### src/rtl/fetch_unit_if.sv
// Fetch-unit bundle: instruction-memory req/ack side, datapath valid/ready
// side, and the branch/jump controls fed back from decode.
interface fetch_unit_if #(
  parameter int ADDR_W = 8
);
  logic              imem_req;
  logic [ADDR_W-1:0] imem_addr;
  logic              imem_ack;
  logic [31:0]       imem_rdata;
  logic [31:0]       instr;
  logic              instr_valid;
  logic              instr_ready;
  logic              branch;
  logic              zero;
  logic              jump;
  logic [15:0]       imm;
  logic [25:0]       jaddr;
  logic [31:0]       pc;
  logic              fetch_err;

  modport master (
    output imem_req, imem_addr,
    input  imem_ack, imem_rdata,
    output instr, instr_valid, pc, fetch_err,
    input  instr_ready, branch, zero, jump, imm, jaddr
  );

  modport slave (
    input  imem_req, imem_addr,
    output imem_ack, imem_rdata,
    input  instr, instr_valid, pc, fetch_err,
    output instr_ready, branch, zero, jump, imm, jaddr
  );
endinterface

### src/rtl/fetch_unit.sv
// Instruction fetch stage: owns the PC, fetches over a req/ack memory
// port and hands words to the datapath with valid/ready.
module fetch_unit #(
  parameter logic [31:0] RESET_PC = 32'h0,
  parameter int          ADDR_W   = 8,
  parameter int          TIMEOUT  = 15
) (
  input logic           clk,
  input logic           reset,
  fetch_unit_if.master  bus
);

  localparam logic [31:0] PC0   = RESET_PC & ~32'h3;
  localparam int          CW    = $clog2(TIMEOUT + 2);
  localparam bit          TO_EN = (TIMEOUT != 0);
  localparam logic [CW-1:0] LAST = CW'(TIMEOUT - 1);

  typedef enum logic [1:0] {
    IDLE, WAIT, ISSUE, ERR
  } state_e;

  state_e            state_q, state_d;
  logic [31:0]       pc_q, pc_d;
  logic              req_q, req_d;
  logic [ADDR_W-1:0] addr_q, addr_d;
  logic [31:0]       instr_q, instr_d;
  logic              valid_q, valid_d;
  logic              err_q, err_d;
  logic [CW-1:0]     cnt_q, cnt_d;

  logic [31:0] p4;
  logic [31:0] boff;
  logic [31:0] next_pc;

  // Branch offset is in words; jump keeps the p4 region bits.
  assign p4   = pc_q + 32'd4;
  assign boff = {{14{bus.imm[15]}}, bus.imm, 2'b00};

  always_comb begin
    next_pc = p4;
    if (bus.jump)
      next_pc = {p4[31:28], bus.jaddr, 2'b00};
    else if (bus.branch && bus.zero)
      next_pc = p4 + boff;
  end

  always_comb begin
    state_d = state_q;
    pc_d    = pc_q;
    req_d   = req_q;
    addr_d  = addr_q;
    instr_d = instr_q;
    valid_d = valid_q;
    err_d   = err_q;
    cnt_d   = cnt_q;
    unique case (state_q)
      IDLE: begin
        state_d = WAIT;
        req_d   = 1'b1;
        addr_d  = pc_q[ADDR_W+1:2];
        cnt_d   = '0;
      end
      WAIT: begin
        if (bus.imem_ack) begin
          state_d = ISSUE;
          instr_d = bus.imem_rdata;
          valid_d = 1'b1;
          req_d   = 1'b0;
        end else if (TO_EN && cnt_q == LAST) begin
          state_d = ERR;
          err_d   = 1'b1;
          req_d   = 1'b0;
        end else begin
          cnt_d = cnt_q + 1'b1;
        end
      end
      ISSUE: begin
        if (bus.instr_ready) begin
          state_d = WAIT;
          pc_d    = next_pc;
          valid_d = 1'b0;
          req_d   = 1'b1;
          addr_d  = next_pc[ADDR_W+1:2];
          cnt_d   = '0;
        end
      end
      ERR: begin
        req_d   = 1'b0;
        valid_d = 1'b0;
        err_d   = 1'b1;
      end
      default: state_d = IDLE;
    endcase
  end

  always_ff @(posedge clk or negedge reset) begin
    if (!reset) begin
      state_q <= IDLE;
      pc_q    <= PC0;
      req_q   <= 1'b0;
      addr_q  <= PC0[ADDR_W+1:2];
      instr_q <= '0;
      valid_q <= 1'b0;
      err_q   <= 1'b0;
      cnt_q   <= '0;
    end else begin
      state_q <= state_d;
      pc_q    <= pc_d;
      req_q   <= req_d;
      addr_q  <= addr_d;
      instr_q <= instr_d;
      valid_q <= valid_d;
      err_q   <= err_d;
      cnt_q   <= cnt_d;
    end
  end

  assign bus.imem_req    = req_q;
  assign bus.imem_addr   = addr_q;
  assign bus.instr       = instr_q;
  assign bus.instr_valid = valid_q;
  assign bus.pc          = pc_q;
  assign bus.fetch_err   = err_q;

endmodule

### src/flat_wrapper.sv
// flat-port wrapper written by rule: the top's interface ports become plain ports
module fetch_unit_flat 
#(
  parameter logic [31:0] RESET_PC = 32'h0,
  parameter int          ADDR_W   = 8,
  parameter int          TIMEOUT  = 15
)
  (clk, reset, bus_imem_req, bus_imem_addr, bus_imem_ack, bus_imem_rdata, bus_instr, bus_instr_valid, bus_pc, bus_fetch_err, bus_instr_ready, bus_branch, bus_zero, bus_jump, bus_imm, bus_jaddr);
  fetch_unit_if #(.ADDR_W(ADDR_W)) bus_i ();
  input logic clk;
  input logic reset;
  output wire logic [$bits(bus_i.imem_req)-1:0] bus_imem_req;
  output wire logic [$bits(bus_i.imem_addr)-1:0] bus_imem_addr;
  input wire logic [$bits(bus_i.imem_ack)-1:0] bus_imem_ack;
  input wire logic [$bits(bus_i.imem_rdata)-1:0] bus_imem_rdata;
  output wire logic [$bits(bus_i.instr)-1:0] bus_instr;
  output wire logic [$bits(bus_i.instr_valid)-1:0] bus_instr_valid;
  output wire logic [$bits(bus_i.pc)-1:0] bus_pc;
  output wire logic [$bits(bus_i.fetch_err)-1:0] bus_fetch_err;
  input wire logic [$bits(bus_i.instr_ready)-1:0] bus_instr_ready;
  input wire logic [$bits(bus_i.branch)-1:0] bus_branch;
  input wire logic [$bits(bus_i.zero)-1:0] bus_zero;
  input wire logic [$bits(bus_i.jump)-1:0] bus_jump;
  input wire logic [$bits(bus_i.imm)-1:0] bus_imm;
  input wire logic [$bits(bus_i.jaddr)-1:0] bus_jaddr;
  assign bus_imem_req = bus_i.imem_req;
  assign bus_imem_addr = bus_i.imem_addr;
  assign bus_i.imem_ack = bus_imem_ack;
  assign bus_i.imem_rdata = bus_imem_rdata;
  assign bus_instr = bus_i.instr;
  assign bus_instr_valid = bus_i.instr_valid;
  assign bus_pc = bus_i.pc;
  assign bus_fetch_err = bus_i.fetch_err;
  assign bus_i.instr_ready = bus_instr_ready;
  assign bus_i.branch = bus_branch;
  assign bus_i.zero = bus_zero;
  assign bus_i.jump = bus_jump;
  assign bus_i.imm = bus_imm;
  assign bus_i.jaddr = bus_jaddr;
  fetch_unit #(.RESET_PC(RESET_PC), .ADDR_W(ADDR_W), .TIMEOUT(TIMEOUT)) u_core (.clk(clk), .reset(reset), .bus(bus_i));
endmodule
### config.mk
export PLATFORM = ihp-sg13g2
export DESIGN_NAME = fetch_unit_flat
export DESIGN_NICKNAME = d
export VERILOG_FILES = /design/src/rtl/fetch_unit_if.sv /design/src/rtl/fetch_unit.sv /design/src/flat_wrapper.sv
export SDC_FILE = /design/constraint.sdc
export NUM_CORES = 1
export LEC_CHECK = 0
export CAP_MARGIN = 20
export CORE_ASPECT_RATIO = 1.1
export CORE_UTILIZATION = 55
export CTS_CLUSTER_SIZE = 4
export DETAILED_ROUTE_END_ITERATION = 12
export DONT_BUFFER_PORTS = 1
export PLACE_DENSITY = 0.83
export SYNTH_ARGS = -nofsm -noshare
export SYNTH_HDL_FRONTEND = slang
export SYNTH_SLANG_ARGS = --single-unit
### constraint.sdc
create_clock -name clk -period 5.5 [get_ports clk]
set_input_delay 0.55 -clock clk [delete_from_list [all_inputs] [get_ports clk]]
set_output_delay 0.55 -clock clk [all_outputs]
set_load 0.01 [all_outputs]
==> results of run 1 <==
==> synth_stat cells, types with 2 or more instances <==
master    count  share of area, %
o21ai_1      92               7.0
nand2_1      86               5.2
dfrbpq_1     80                33
buf_1        69               4.2
nor2_1       65               3.9
mux2_1       56               8.5
a21oi_1      52               3.9
inv_1        41               1.9
xnor2_1      40               4.8
nand3_1      31               2.3
a22oi_1      30               2.7
nor3_1       30               2.3
a221oi_1     26               3.1
and2_1       26               2.0
nand2b_1     18               1.4
a21o_1       17               1.8
nand4_1      17               1.5
and3_1       11               1.2
nor4_1       11               1.0
or2_1        11              0.83
and4_1        8              0.97
buf_4         7              0.85
nor2b_1       7              0.53
buf_8         6               1.2
nand3b_1      6              0.63
or4_1         6              0.73
xor2_1        6              0.73
or3_1         5              0.53
nor4_2        3              0.54
buf_2         2              0.15
==> worst register-to-register path, stage delays in order, from the launching register on <==
cell and delay, ns:
dfrbpq_1 0.30, nand4_1 0.51, nor3_2 0.36, buf_1 0.24
and2_1 0.20, xnor2_1 0.09, a221oi_1 0.28, nor3_1 0.11
a221oi_1 0.34, buf_1 0.23, nand4_1 0.19, a221oi_1 0.17
nand2b_1 0.11, xor2_1 0.09
==> path summary, 6_finish.rpt <==
| kind | depth (start not counted) | endpoint | slack, ns |
|---|---|---|---|
| worst max-delay path | 13 | u_core.bus.pc[29] | 2.16 |
| worst min-delay path | 2 | u_core.cnt_q[4] | 0.30 |
| worst max register to register | 13 | u_core.bus.pc[29] | 2.16 |
| worst min register to register | 2 | u_core.cnt_q[4] | 0.30 |
| max in group asynchronous | 0 | u_core.bus.pc[29] | 5.06 |
| min in group asynchronous | 0 | u_core.bus.pc[20] | 0.37 |
==> metrics by stage <==
stage,util [%],area (um2)
after global placement,54.4,11500
final,58.0,12300
after detailed placement,54.4,11500
after CTS,58.0,12300
after floorplan,-,12000
after global routing,58.0,12300
==> power by group <==
group	switching [mW]	internal (mW)	total (mW)
clock network	0.194	0.434	0.629
registers	0.00440	0.767	0.772
logic	0.0423	0.0304	0.0728
==> logic make-up (layout without fill, tap and decap cells) <==
family / after synthesis / after routing / share of synthesized area [%]
buffers and inverters: 126 / 104 / 8.59
other: 1 / 2 / 0.0605
multiplexers: 56 / 56 / 8.47
AND/OR/NAND/NOR: 344 / 344 / 25.9
AO/OA/AOI/OAI: 219 / 219 / 18.8
XOR/XNOR: 46 / 46 / 5.56
flip-flops: 80 / 80 / 32.7
==> state kept, by name (all words and copies together), names as in the netlist <==
name,cells
u_core.bus.instr,32
u_core.bus.instr_valid,1
u_core.bus.imem_addr,8
u_core.bus.imem_req,1
u_core.cnt_q,5
u_core.state_q,2
u_core.bus.pc,30
u_core.bus.fetch_err,1
==> per-layer routing <==
metal,part of all wire [%],vias up,global-route usage (%)
Metal5,0,-,0
Metal4,4.4,0,0.270
Metal3,41,223,15.3
Metal2,54,2880,28.6
Metal1,-,3083,-
==> area by class of cell <==
type                            instances  area, um2  share of cell area, %
Clock buffer                           17        749                   6.10
Sequential cell                        80       3920                   31.9
Timing Repair Buffer                   46        334                   2.72
Tie cell                                2       14.5                  0.118
Multi-Input combinational cell        665       7050                   57.3
Inverter                               41        223                   1.82
==> key figures, run 1 <==
Run status
  – Run status: finished with violations
  – Failing checks: fanout limit

Routing
  – Final ANT Viol Nets: 0
  – Routed Metal2 length: approximately 14000 um
  – Vias/cell: just over 7
  – First-pass iteration count of the detailed router: 5
  – Final wirelength: about 27000 um
  – DRC viols: 0
  – Routed wl Metal3: between 10000 and 15000 um
  – Initial DRC Count: ~610
  – Final routed wire length divided by cell count: 31.3 um
  – Via count of the routed design: between 6000 and 7000
  – Routed length on Metal4: 1180 um

Global route
  – Largest net degree at the start of global routing: a little over 80
  – Initial antenna violation count: 0
  – GRT Overall Usage: a little over a tenth
  – Wire length of the first global-routing pass: 41200 um
  – Congestion Overflow GR: 0
  – Vias in the first global route: between 5000 and 6000

STA
  – Total of endpoints with negative setup slack in the final report: 0
  – Setup Total Neg Slack: 0 ns
  – Max-fanout violation count: 1
  – Smallest hold slack: 0.299 ns
  – Unrepaired setup endpoints after global routing: false
  – Max Clock Skew: about 0.011 ns
  – Max transition margin: between 70% and 80%
  – Worst-case setup margin in the final layout: between 2 and 2.5 ns
  – Share of the cycle needed by the critical path after routing: between 60% and 70%
  – Minimum period implied by the final worst setup slack: between 3 and 4 ns
  – Count of pins over their slew limit: 0
  – Maximum clock frequency: around 300 MHz
  – Pin slew with the least headroom to its limit: slightly below 0.7 ns
  – Number of hold-slack violations in the final timing report: 0

Floorplan
  – Number of well taps: 0
  – Ports: 156
  – Die width: about 180 um
  – Core box area: 21200 um2
  – Die area: 33400 um2
  – Number of cell rows: 40
  – Initial core utilization: about 57%
  – Die extent in y: 190 um

Worst hold path
  – HP Class: reg2reg
  – Worst hold path startpoint: u_core.cnt_q[4]

Flow run
  – Max-cap violations: 0

Synth
  – Total of warnings raised by yosys: 1
  – Average footprint of a synthesized cell: 13.8 um2
  – Post-synthesis cell count: approximately 870
  – Sequential cell area fraction in the yosys report: between 30% and 40%
  – Top flip-flop cell by instance count after synthesis: dfrbpq_1
  – Netlist area before placement: around 12000 um2
  – Cell variety after synth: 37
  – Number of storage elements in the synthesis netlist: 80

Pwr
  – PD cells: roughly 120 nW/um2
  – Total power: 1.47 mW
  – Peak supply drop: around 1200 uV
  – Cell leakage power: 621 nW

Place
  – Post-place setup slack: around 2.2 ns
  – Cell count after placement: 834
  – Count of port buffers added during placement: 0
  – Routability Congestion: ~0.5
  – Final HPWL DP: about 21000 um

Critical path
  – Crit-path most repeated cell: a221oi_1
  – Critical R2R Launch: u_core.bus.pc[3]
  – Category of the worst setup path launch point: flip-flop
  – Worst path arrival time: ~3.5 ns
  – CP max-delay cell: nand4_1
  – Largest fanout on the critical path: 8
  – Crit Path Class: reg2reg
  – Endpoint class of the critical path: flip-flop
  – CP Launch Point: u_core.bus.pc[3]
  – Largest delay contributor family on the critical path: simple AND/OR/NAND/NOR gates
  – Number of buffer and inverter instances along the worst setup path: 2
  – Worst endpoint required time: roughly 5.7 ns
  – Worst path cell trace: nand4_1 -> nor3_2 -> buf_1 -> and2_1 -> xnor2_1 -> a221oi_1 -> nor3_1 -> a221oi_1 -> buf_1 -> nand4_1 -> a221oi_1 -> nand2b_1 -> xor2_1
  – Biggest cell delay along the critical path: about 0.51 ns

Clock network
  – CTS Root Buffer Type: buf_8
  – Skew-Pair Late Insertion Delay: just under 0.3 ns
  – CTS Sinks: 80
  – # Post-CTS Setup Buffers: 0
  – Total of cells resized after clock tree synthesis: 0
  – Total CTS buffers: 17
  – Clk slew on worst S/H paths: ~0.030 ns
  – Maximum level of the CTS H-tree: 4
  – Deepest clock path buffer count: 2
  – CTS tree: done
  – Cts hold-fix bufs: 0

Finish
  – FILL cells: roughly 1200
  – Proportion of layout cells with a drive suffix above 1: 2.94%
  – Number of diodes added for antenna fixing: 0
  – Nets@finish: just over 900
  – Final cell count without fillers: 851
  – Highest-count cells in the layout ignoring fill and taps: o21ai_1, nand2_1, dfrbpq_1
  – Leading cell type in the layout, fill and taps excluded: o21ai_1
  – Layout overhead on the synthesized area: 2.36%
Note: power is estimated with default switching activity, not from simulation.
==> inputs of run 2 (changes only) <==
==> constraint.sdc (replaced) <==
create_clock -name clk -period 3.2 [get_ports clk]
set_input_delay 0.32 -clock clk [delete_from_list [all_inputs] [get_ports clk]]
set_output_delay 0.32 -clock clk [all_outputs]
set_load 0.01 [all_outputs]
==> key figures, run 2 (synthesis results as in run 1) <==
Clock network
  – CTS Root Buffer Type: buf_8
  – Total of cells resized after clock tree synthesis: 0 (unchanged)
  – Maximum level of the CTS H-tree: 4 (unchanged)
  – Cts hold-fix bufs: 0 (unchanged)
  – CTS Sinks: 80 (unchanged)
  – Total CTS buffers: 17 (unchanged)
  – Skew-Pair Late Insertion Delay: 0.30 ns (about the same)
  – Clk slew on worst S/H paths: 0.03 ns (about the same)
  – Deepest clock path buffer count: 2 (unchanged)
  – CTS tree: done
  – # Post-CTS Setup Buffers: 0 (unchanged)

Routing
  – Initial DRC Count: 465 (-23%)
  – DRC viols: 0 (unchanged)
  – Final routed wire length divided by cell count: 31.5 um (+0.87%)
  – Vias/cell: 7.30 (+0.43%)
  – Final ANT Viol Nets: 0 (unchanged)
  – Final wirelength: 27000 um (+1.5%)
  – First-pass iteration count of the detailed router: 4 (-1)
  – Via count of the routed design: 6249 (+1.0%)

Critical path
  – Largest fanout on the critical path: 8 (unchanged)
  – Largest delay contributor family on the critical path: simple AND/OR/NAND/NOR gates
  – CP max-delay cell: nand4_1
  – Worst path arrival time: 3.04 ns (-0.46 ns)
  – Number of buffer and inverter instances along the worst setup path: 1 (-1)
  – Crit-path most repeated cell: a221oi_1
  – Category of the worst setup path launch point: flip-flop
  – Worst path cell trace: nand4_1 -> nor2_1 -> mux2_1 -> a221oi_1 -> and3_1 -> a21oi_2 -> a221oi_1 -> buf_1 -> nand4_1 -> a221oi_1 -> nand2b_1 -> xor2_1
  – Worst endpoint required time: 3.36 ns (-2.30 ns)
  – Endpoint class of the critical path: flip-flop
  – Biggest cell delay along the critical path: 0.40 ns (-0.11 ns)
  – Crit Path Class: reg2reg

Run status
  – Run status: finished with violations
  – Failing checks: fanout limit

Finish
  – Final cell utilization of the core: 58.2% (+0.18 points)
  – Nets@finish: 939 (+0.54%)
  – Leading cell type in the layout, fill and taps excluded: o21ai_1
  – FILL cells: 1153 (-0.17%)
  – Flip-flop count of the largest register, all copies and words added: 32 (unchanged)
  – Highest-count cells in the layout ignoring fill and taps: o21ai_1, nand2_1, dfrbpq_1
  – Area of all placed cells without fillers: 12300 um2 (+0.31%)
  – Proportion of layout cells with a drive suffix above 1: 3.04% (+0.10 points)
  – Final cell count without fillers: 856 (+0.59%)
  – Layout overhead on the synthesized area: 2.68%
  – Number of diodes added for antenna fixing: 0 (unchanged)

Pwr
  – Cell leakage power: 617 nW (-0.66%)
  – PD cells: 205 nW/um2 (+71%)
  – Total power: 2.53 mW (+72%)
  – Peak supply drop: 6200 uV (+400%)

Place
  – Count of port buffers added during placement: 0 (unchanged)
  – Final HPWL DP: 21300 um (+2.4%)
  – Routability Congestion: 0.500 (+0.22%)
  – Post-place setup slack: 0.310 ns (-1.93 ns)
  – Standard cell area after detailed placement: 11600 um2 (+0.33%)
  – Cell count after placement: 839 (+0.60%)

STA
  – Pin slew with the least headroom to its limit: 0.608 ns (-0.0889 ns)
  – Unrepaired setup endpoints after global routing: false
  – Minimum period implied by the final worst setup slack: 2.88 ns (-0.461 ns)
  – Max transition margin: 75.8% (+3.5 points)
  – Smallest hold slack: 0.109 ns (-0.190 ns)
  – Number of hold-slack violations in the final timing report: 0 (unchanged)
  – Maximum clock frequency: 348 MHz (+16%)
  – Total of endpoints with negative setup slack in the final report: 0 (unchanged)
  – Share of the cycle needed by the critical path after routing: 89.9% (+29 points)
  – Setup Total Neg Slack: 0 ns (unchanged)
  – Worst-case setup margin in the final layout: 0.324 ns (-1.84 ns)
  – Max Clock Skew: 0.00952 ns (-0.00120 ns)
  – Count of pins over their slew limit: 0 (unchanged)
  – Max-fanout violation count: 1 (unchanged)

Worst hold path
  – HP Class: in2reg

Floorplan
  – Number of cell rows: 40 (unchanged)
  – Ports: 156 (unchanged)
  – Die extent in y: 190 um (unchanged)
  – Number of well taps: 0 (unchanged)
  – Core box area: 21200 um2 (unchanged)
  – Die area: 33400 um2 (unchanged)
  – Die width: 176 um (unchanged)
  – Initial core utilization: 56.6% (unchanged)

Global route
  – Initial antenna violation count: 0 (unchanged)
  – GRT Overall Usage: 10.7% (-0.012 points)
  – Vias in the first global route: 5947 (-0.54%)
  – Wire length of the first global-routing pass: 41000 um (-0.66%)
  – Congestion Overflow GR: 0 (unchanged)
  – Largest net degree at the start of global routing: 81 (unchanged)

Flow run
  – Max-cap violations: 0 (unchanged)
## run 2: routing by layer
metal   track usage, %  up-vias  wire [um]
Metal1               -     3088          -
Metal2            28.3     2950      14700
Metal3            15.6      205      11300
Metal4           0.135        6       1050
Metal5               0        -         15
## run 2: path summary, 6_finish.rpt
| path | end | cells past startpoint | startpoint | slack, ns |
|---|---|---|---|---|
| setup / recovery | u_core.bus.pc[29] | 12 | u_core.bus.pc[2] | 0.32 |
| hold / removal | u_core.bus.pc[22] | 1 | bus_jump | 0.11 |
| setup reg to reg | u_core.bus.pc[29] | 12 | u_core.bus.pc[2] | 0.32 |
| hold reg to reg | u_core.cnt_q[4] | 2 | u_core.cnt_q[4] | 0.30 |
| max in group asynchronous | u_core.bus.pc[30] | 0 | reset | 2.98 |
| min in group asynchronous | u_core.bus.pc[20] | 0 | reset | 0.13 |
## run 2: where the power goes
group / total (mW) / internal, mW / switching [mW]
clock: 1.08 / 0.747 / 0.329
combinational: 0.128 / 0.0527 / 0.0751
sequential: 1.33 / 1.32 / 0.00654
## run 2: cell type report
| class | count | area [um2] | area share (%) |
|---|---|---|---|
| clock buffers | 17 | 749 | 6.08 |
| inverters | 41 | 223 | 1.81 |
| multi-input cells | 665 | 7050 | 57.2 |
| flip-flops and latches | 80 | 3920 | 31.8 |
| tie cells | 2 | 14.5 | 0.118 |
| repair buffers | 51 | 372 | 3.02 |
==> inputs of run 3 (changes only) <==
--- a/config.mk
+++ b/config.mk
@@ -5,13 +5,16 @@
 export SDC_FILE = /design/constraint.sdc
 export NUM_CORES = 1
 export LEC_CHECK = 0
+export ABC_AREA = 1
 export CAP_MARGIN = 20
+export CELL_PAD_IN_SITES_DETAIL_PLACEMENT = 0
+export CELL_PAD_IN_SITES_GLOBAL_PLACEMENT = 2
 export CORE_ASPECT_RATIO = 1.1
-export CORE_UTILIZATION = 55
+export CORE_UTILIZATION = 39
 export CTS_CLUSTER_SIZE = 4
 export DETAILED_ROUTE_END_ITERATION = 12
 export DONT_BUFFER_PORTS = 1
-export PLACE_DENSITY = 0.83
+export PLACE_DENSITY = 0.94
 export SYNTH_ARGS = -nofsm -noshare
 export SYNTH_HDL_FRONTEND = slang
 export SYNTH_SLANG_ARGS = --single-unit
==> key figures, run 3 <==
Run status
  – Run status: finished with violations
  – Failing checks: fanout limit

Finish
  – Number of diodes added for antenna fixing: 0 (unchanged)
  – Proportion of layout cells with a drive suffix above 1: 11.0% (+8.0 points)
  – Highest-count cells in the layout ignoring fill and taps: inv_1, nand2_1, dfrbpq_1
  – Flip-flop count of the largest register, all copies and words added: 32 (unchanged)
  – FILL cells: 1423 (+23%)
  – Layout overhead on the synthesized area: 13.5%
  – Nets@finish: 844 (-10%)

STA
  – Max Clock Skew: 0.00356 ns (-0.00596 ns)
  – Count of pins over their slew limit: 0 (unchanged)
  – Maximum clock frequency: 313 MHz (-9.9%)
  – Number of hold-slack violations in the final timing report: 0 (unchanged)
  – Total of endpoints with negative setup slack in the final report: 0 (unchanged)
  – Share of the cycle needed by the critical path after routing: 99.8% (+9.9 points)
  – Smallest hold slack: 0.126 ns (+0.0169 ns)
  – Setup Total Neg Slack: 0 ns (unchanged)
  – Pin slew with the least headroom to its limit: 0.452 ns (-0.156 ns)
  – Minimum period implied by the final worst setup slack: 3.19 ns (+0.318 ns)
  – Unrepaired setup endpoints after global routing: true
  – Max transition margin: 82.0% (+6.2 points)
  – Max-fanout violation count: 1 (unchanged)

Floorplan
  – Ports: 156 (unchanged)
  – Number of well taps: 0 (unchanged)
  – Core box area: 23500 um2 (+11%)
  – Die width: 184 um (+4.6%)
  – Number of cell rows: 42 (+5.0%)
  – Die extent in y: 199 um (+4.7%)
  – Die area: 36600 um2 (+9.5%)
  – Initial core utilization: 40.4% (-16 points)

Critical path
  – Worst endpoint required time: 3.36 ns (about the same)
  – Critical R2R Launch: u_core.bus.pc[2]
  – Endpoint of the worst-slack reg-to-reg timing path: u_core.bus.pc[29]
  – Category of the worst setup path launch point: flip-flop
  – Setup crit end: u_core.bus.pc[29]
  – Reg-to-reg slack, setup: 0.006 ns (-0.32 ns)
  – Crit Path Class: reg2reg
  – Biggest cell delay along the critical path: 0.19 ns (-0.21 ns)
  – Worst path arrival time: 3.35 ns (+0.31 ns)
  – Crit-path most repeated cell: nand2_2
  – CP max-delay cell: dfrbpq_2
  – Endpoint class of the critical path: flip-flop
  – Number of cells on the worst reg-to-reg path: 33 (+21)
  – Largest fanout on the critical path: 3 (-5)
  – CP Launch Point: u_core.bus.pc[2]

Clock network
  – CTS tree: done
  – CTS Sinks: 80 (unchanged)
  – Total CTS buffers: 17 (unchanged)
  – Clk slew on worst S/H paths: 0.03 ns (about the same)
  – CTS Root Buffer Type: buf_8
  – Skew-Pair Late Insertion Delay: 0.29 ns (about the same)
  – Deepest clock path buffer count: 2 (unchanged)
  – Maximum level of the CTS H-tree: 4 (unchanged)
  – Cts hold-fix bufs: 0 (unchanged)

Synth
  – Post-synthesis compound-gate area fraction: 15.9% (-2.9 points)
  – Post-synthesis cell count: 690 (-21%)
  – Number of storage elements in the synthesis netlist: 80 (unchanged)
  – Top cells by instance count after synthesis: nand2_1, inv_1, dfrbpq_1, a21oi_1, o21ai_1
  – Most instantiated library cell after synthesis: nand2_1
  – Cell variety after synth: 28 (-24%)
  – Leading post-synthesis cells by cell area: dfrbpq_1, nand2_1, xnor2_1
  – Post-synthesis share of cell area spent on and, or, nand and nor gates: 21.5% (-4.4 points)
  – Mux share of post-synthesis cell area: 6.10% (-2.4 points)
  – Dominant combinational cell family by area after synthesis: simple AND/OR/NAND/NOR gates
  – Sequential cell area fraction in the yosys report: 41.2% (+8.5 points)
  – Top cell type's share of synthesized area: 41.2% (+8.5 points)
  – Cell accounting for the most synthesized area: dfrbpq_1
  – Netlist area before placement: 9510 um2 (-21%)
  – Total of warnings raised by yosys: 1 (unchanged)
  – Xor and xnor area share after synthesis: 7.78% (+2.2 points)
  – Top flip-flop cell by instance count after synthesis: dfrbpq_1
  – Average footprint of a synthesized cell: 13.8 um2 (+0.18%)

Place
  – Count of port buffers added during placement: 0 (unchanged)
  – Final HPWL DP: 16300 um (-23%)
  – Routability Congestion: 0.606 (+21%)

Global route
  – GRT Overall Usage: 7.63% (-3.0 points)
  – Congestion Overflow GR: 0 (unchanged)
  – Vias in the first global route: 4446 (-25%)
  – Largest net degree at the start of global routing: 81 (unchanged)
  – Initial antenna violation count: 0 (unchanged)
  – Wire length of the first global-routing pass: 31400 um (-23%)

Routing
  – Final routed wire length divided by cell count: 28.0 um (-11%)
  – Final wirelength: 21300 um (-21%)
  – Final ANT Viol Nets: 0 (unchanged)
  – DRC viols: 0 (unchanged)
  – Vias/cell: 6.07 (-17%)
  – Via count of the routed design: 4619 (-26%)
  – Initial DRC Count: 221 (-52%)
  – First-pass iteration count of the detailed router: 5 (+1)

Flow run
  – Max-cap violations: 0 (unchanged)

Pwr
  – Cell leakage power: 857 nW (+39%)
  – Peak supply drop: 5610 uV (-9.5%)
  – PD cells: 453 nW/um2 (+120%)

Worst hold path
  – HP Class: in2async
run 3: cell count changes after synthesis, sizes merged, moves of 14 or more:
cell,previous run,this run
a21oi,53,67
a221oi,26,0
and2,26,2
buf,85,27
inv,41,91
mux2,56,32
nand2,86,117
nand4,17,3
nor3,31,6
nor4,14,0
o21ai,92,66
run 3: how the worst min path moves through the flow:
| stage | to | slack (ns) | depth (start not counted) |
|---|---|---|---|
| floorplan | u_core.bus.fetch_err | 0.28 | 2 |
| global placement | u_core.cnt_q[2] | 0.30 | 2 |
| detailed placement | u_core.cnt_q[2] | 0.31 | 2 |
| CTS | u_core.bus.instr[28] | 0.13 | 0 |
| global route | u_core.bus.instr[28] | 0.11 | 0 |
| finish | u_core.bus.instr[28] | 0.13 | 0 |
run 3: critical path, delay by kind of cell (launching register included):
| family | cells | cell delay (ns) |
|---|---|---|
| buffers and inverters | 3 | 0.17 |
| XOR/XNOR | 2 | 0.26 |
| AO/OA/AOI/OAI | 2 | 0.18 |
| AND/OR/NAND/NOR | 26 | 2.23 |
| flip-flops | 1 | 0.19 |
run 3: cell type report:
type | count | area, um2 | share of cell area [%]
Timing Repair Buffer | 80 | 622 | 5.76
Multi-Input combinational cell | 491 | 4980 | 46.2
Tie cell | 2 | 14.5 | 0.134
Clock buffer | 17 | 749 | 6.94
Inverter | 91 | 504 | 4.67
Sequential cell | 80 | 3920 | 36.3
run 3: where the power goes:
group          switching [mW]  total [mW]  internal (mW)
combinational           0.835        1.50          0.666
clock                   0.330        1.08          0.747
sequential              0.331        2.31           1.98
total                    1.50        4.89           3.39
run 3: cell families after synthesis:
group	after synthesis
buffers and inverters	118
AND/OR/NAND/NOR	248
XOR/XNOR	51
other	1
multiplexers	32
flip-flops	80
AO/OA/AOI/OAI	160
run 3: per-layer routing:
metal / track usage (%) / vias to the layer above / part of all wire [%] / wire [um]
Metal1: - / 2442 / - / -
Metal2: 17.9 / 2080 / 50 / 10700
Metal3: 13.1 / 97 / 47 / 10000
Metal4: 0 / 0 / 2.9 / 611
Metal5: 0 / - / 0 / 0
run 3: stage by stage:
stage                     cells  util (%)  cell area (um2)  power (mW)  setup slack (ns)
after floorplan             691         -             9520        3.32             0.229
after global placement      699      40.6             9560        3.65           -0.0208
after detailed placement    699      40.6             9560        3.67           -0.0582
after CTS                   717      43.9            10300        4.77            0.0335
after global routing        761      45.9            10800        5.18            -0.295
final                       761      45.9            10800        4.89           0.00628
run 3: timing repair:
action	in CTS	in global routing
gates resized for setup	1	42
pin swaps	1	42
setup endpoints to repair	5	9
setup buffers	1	47
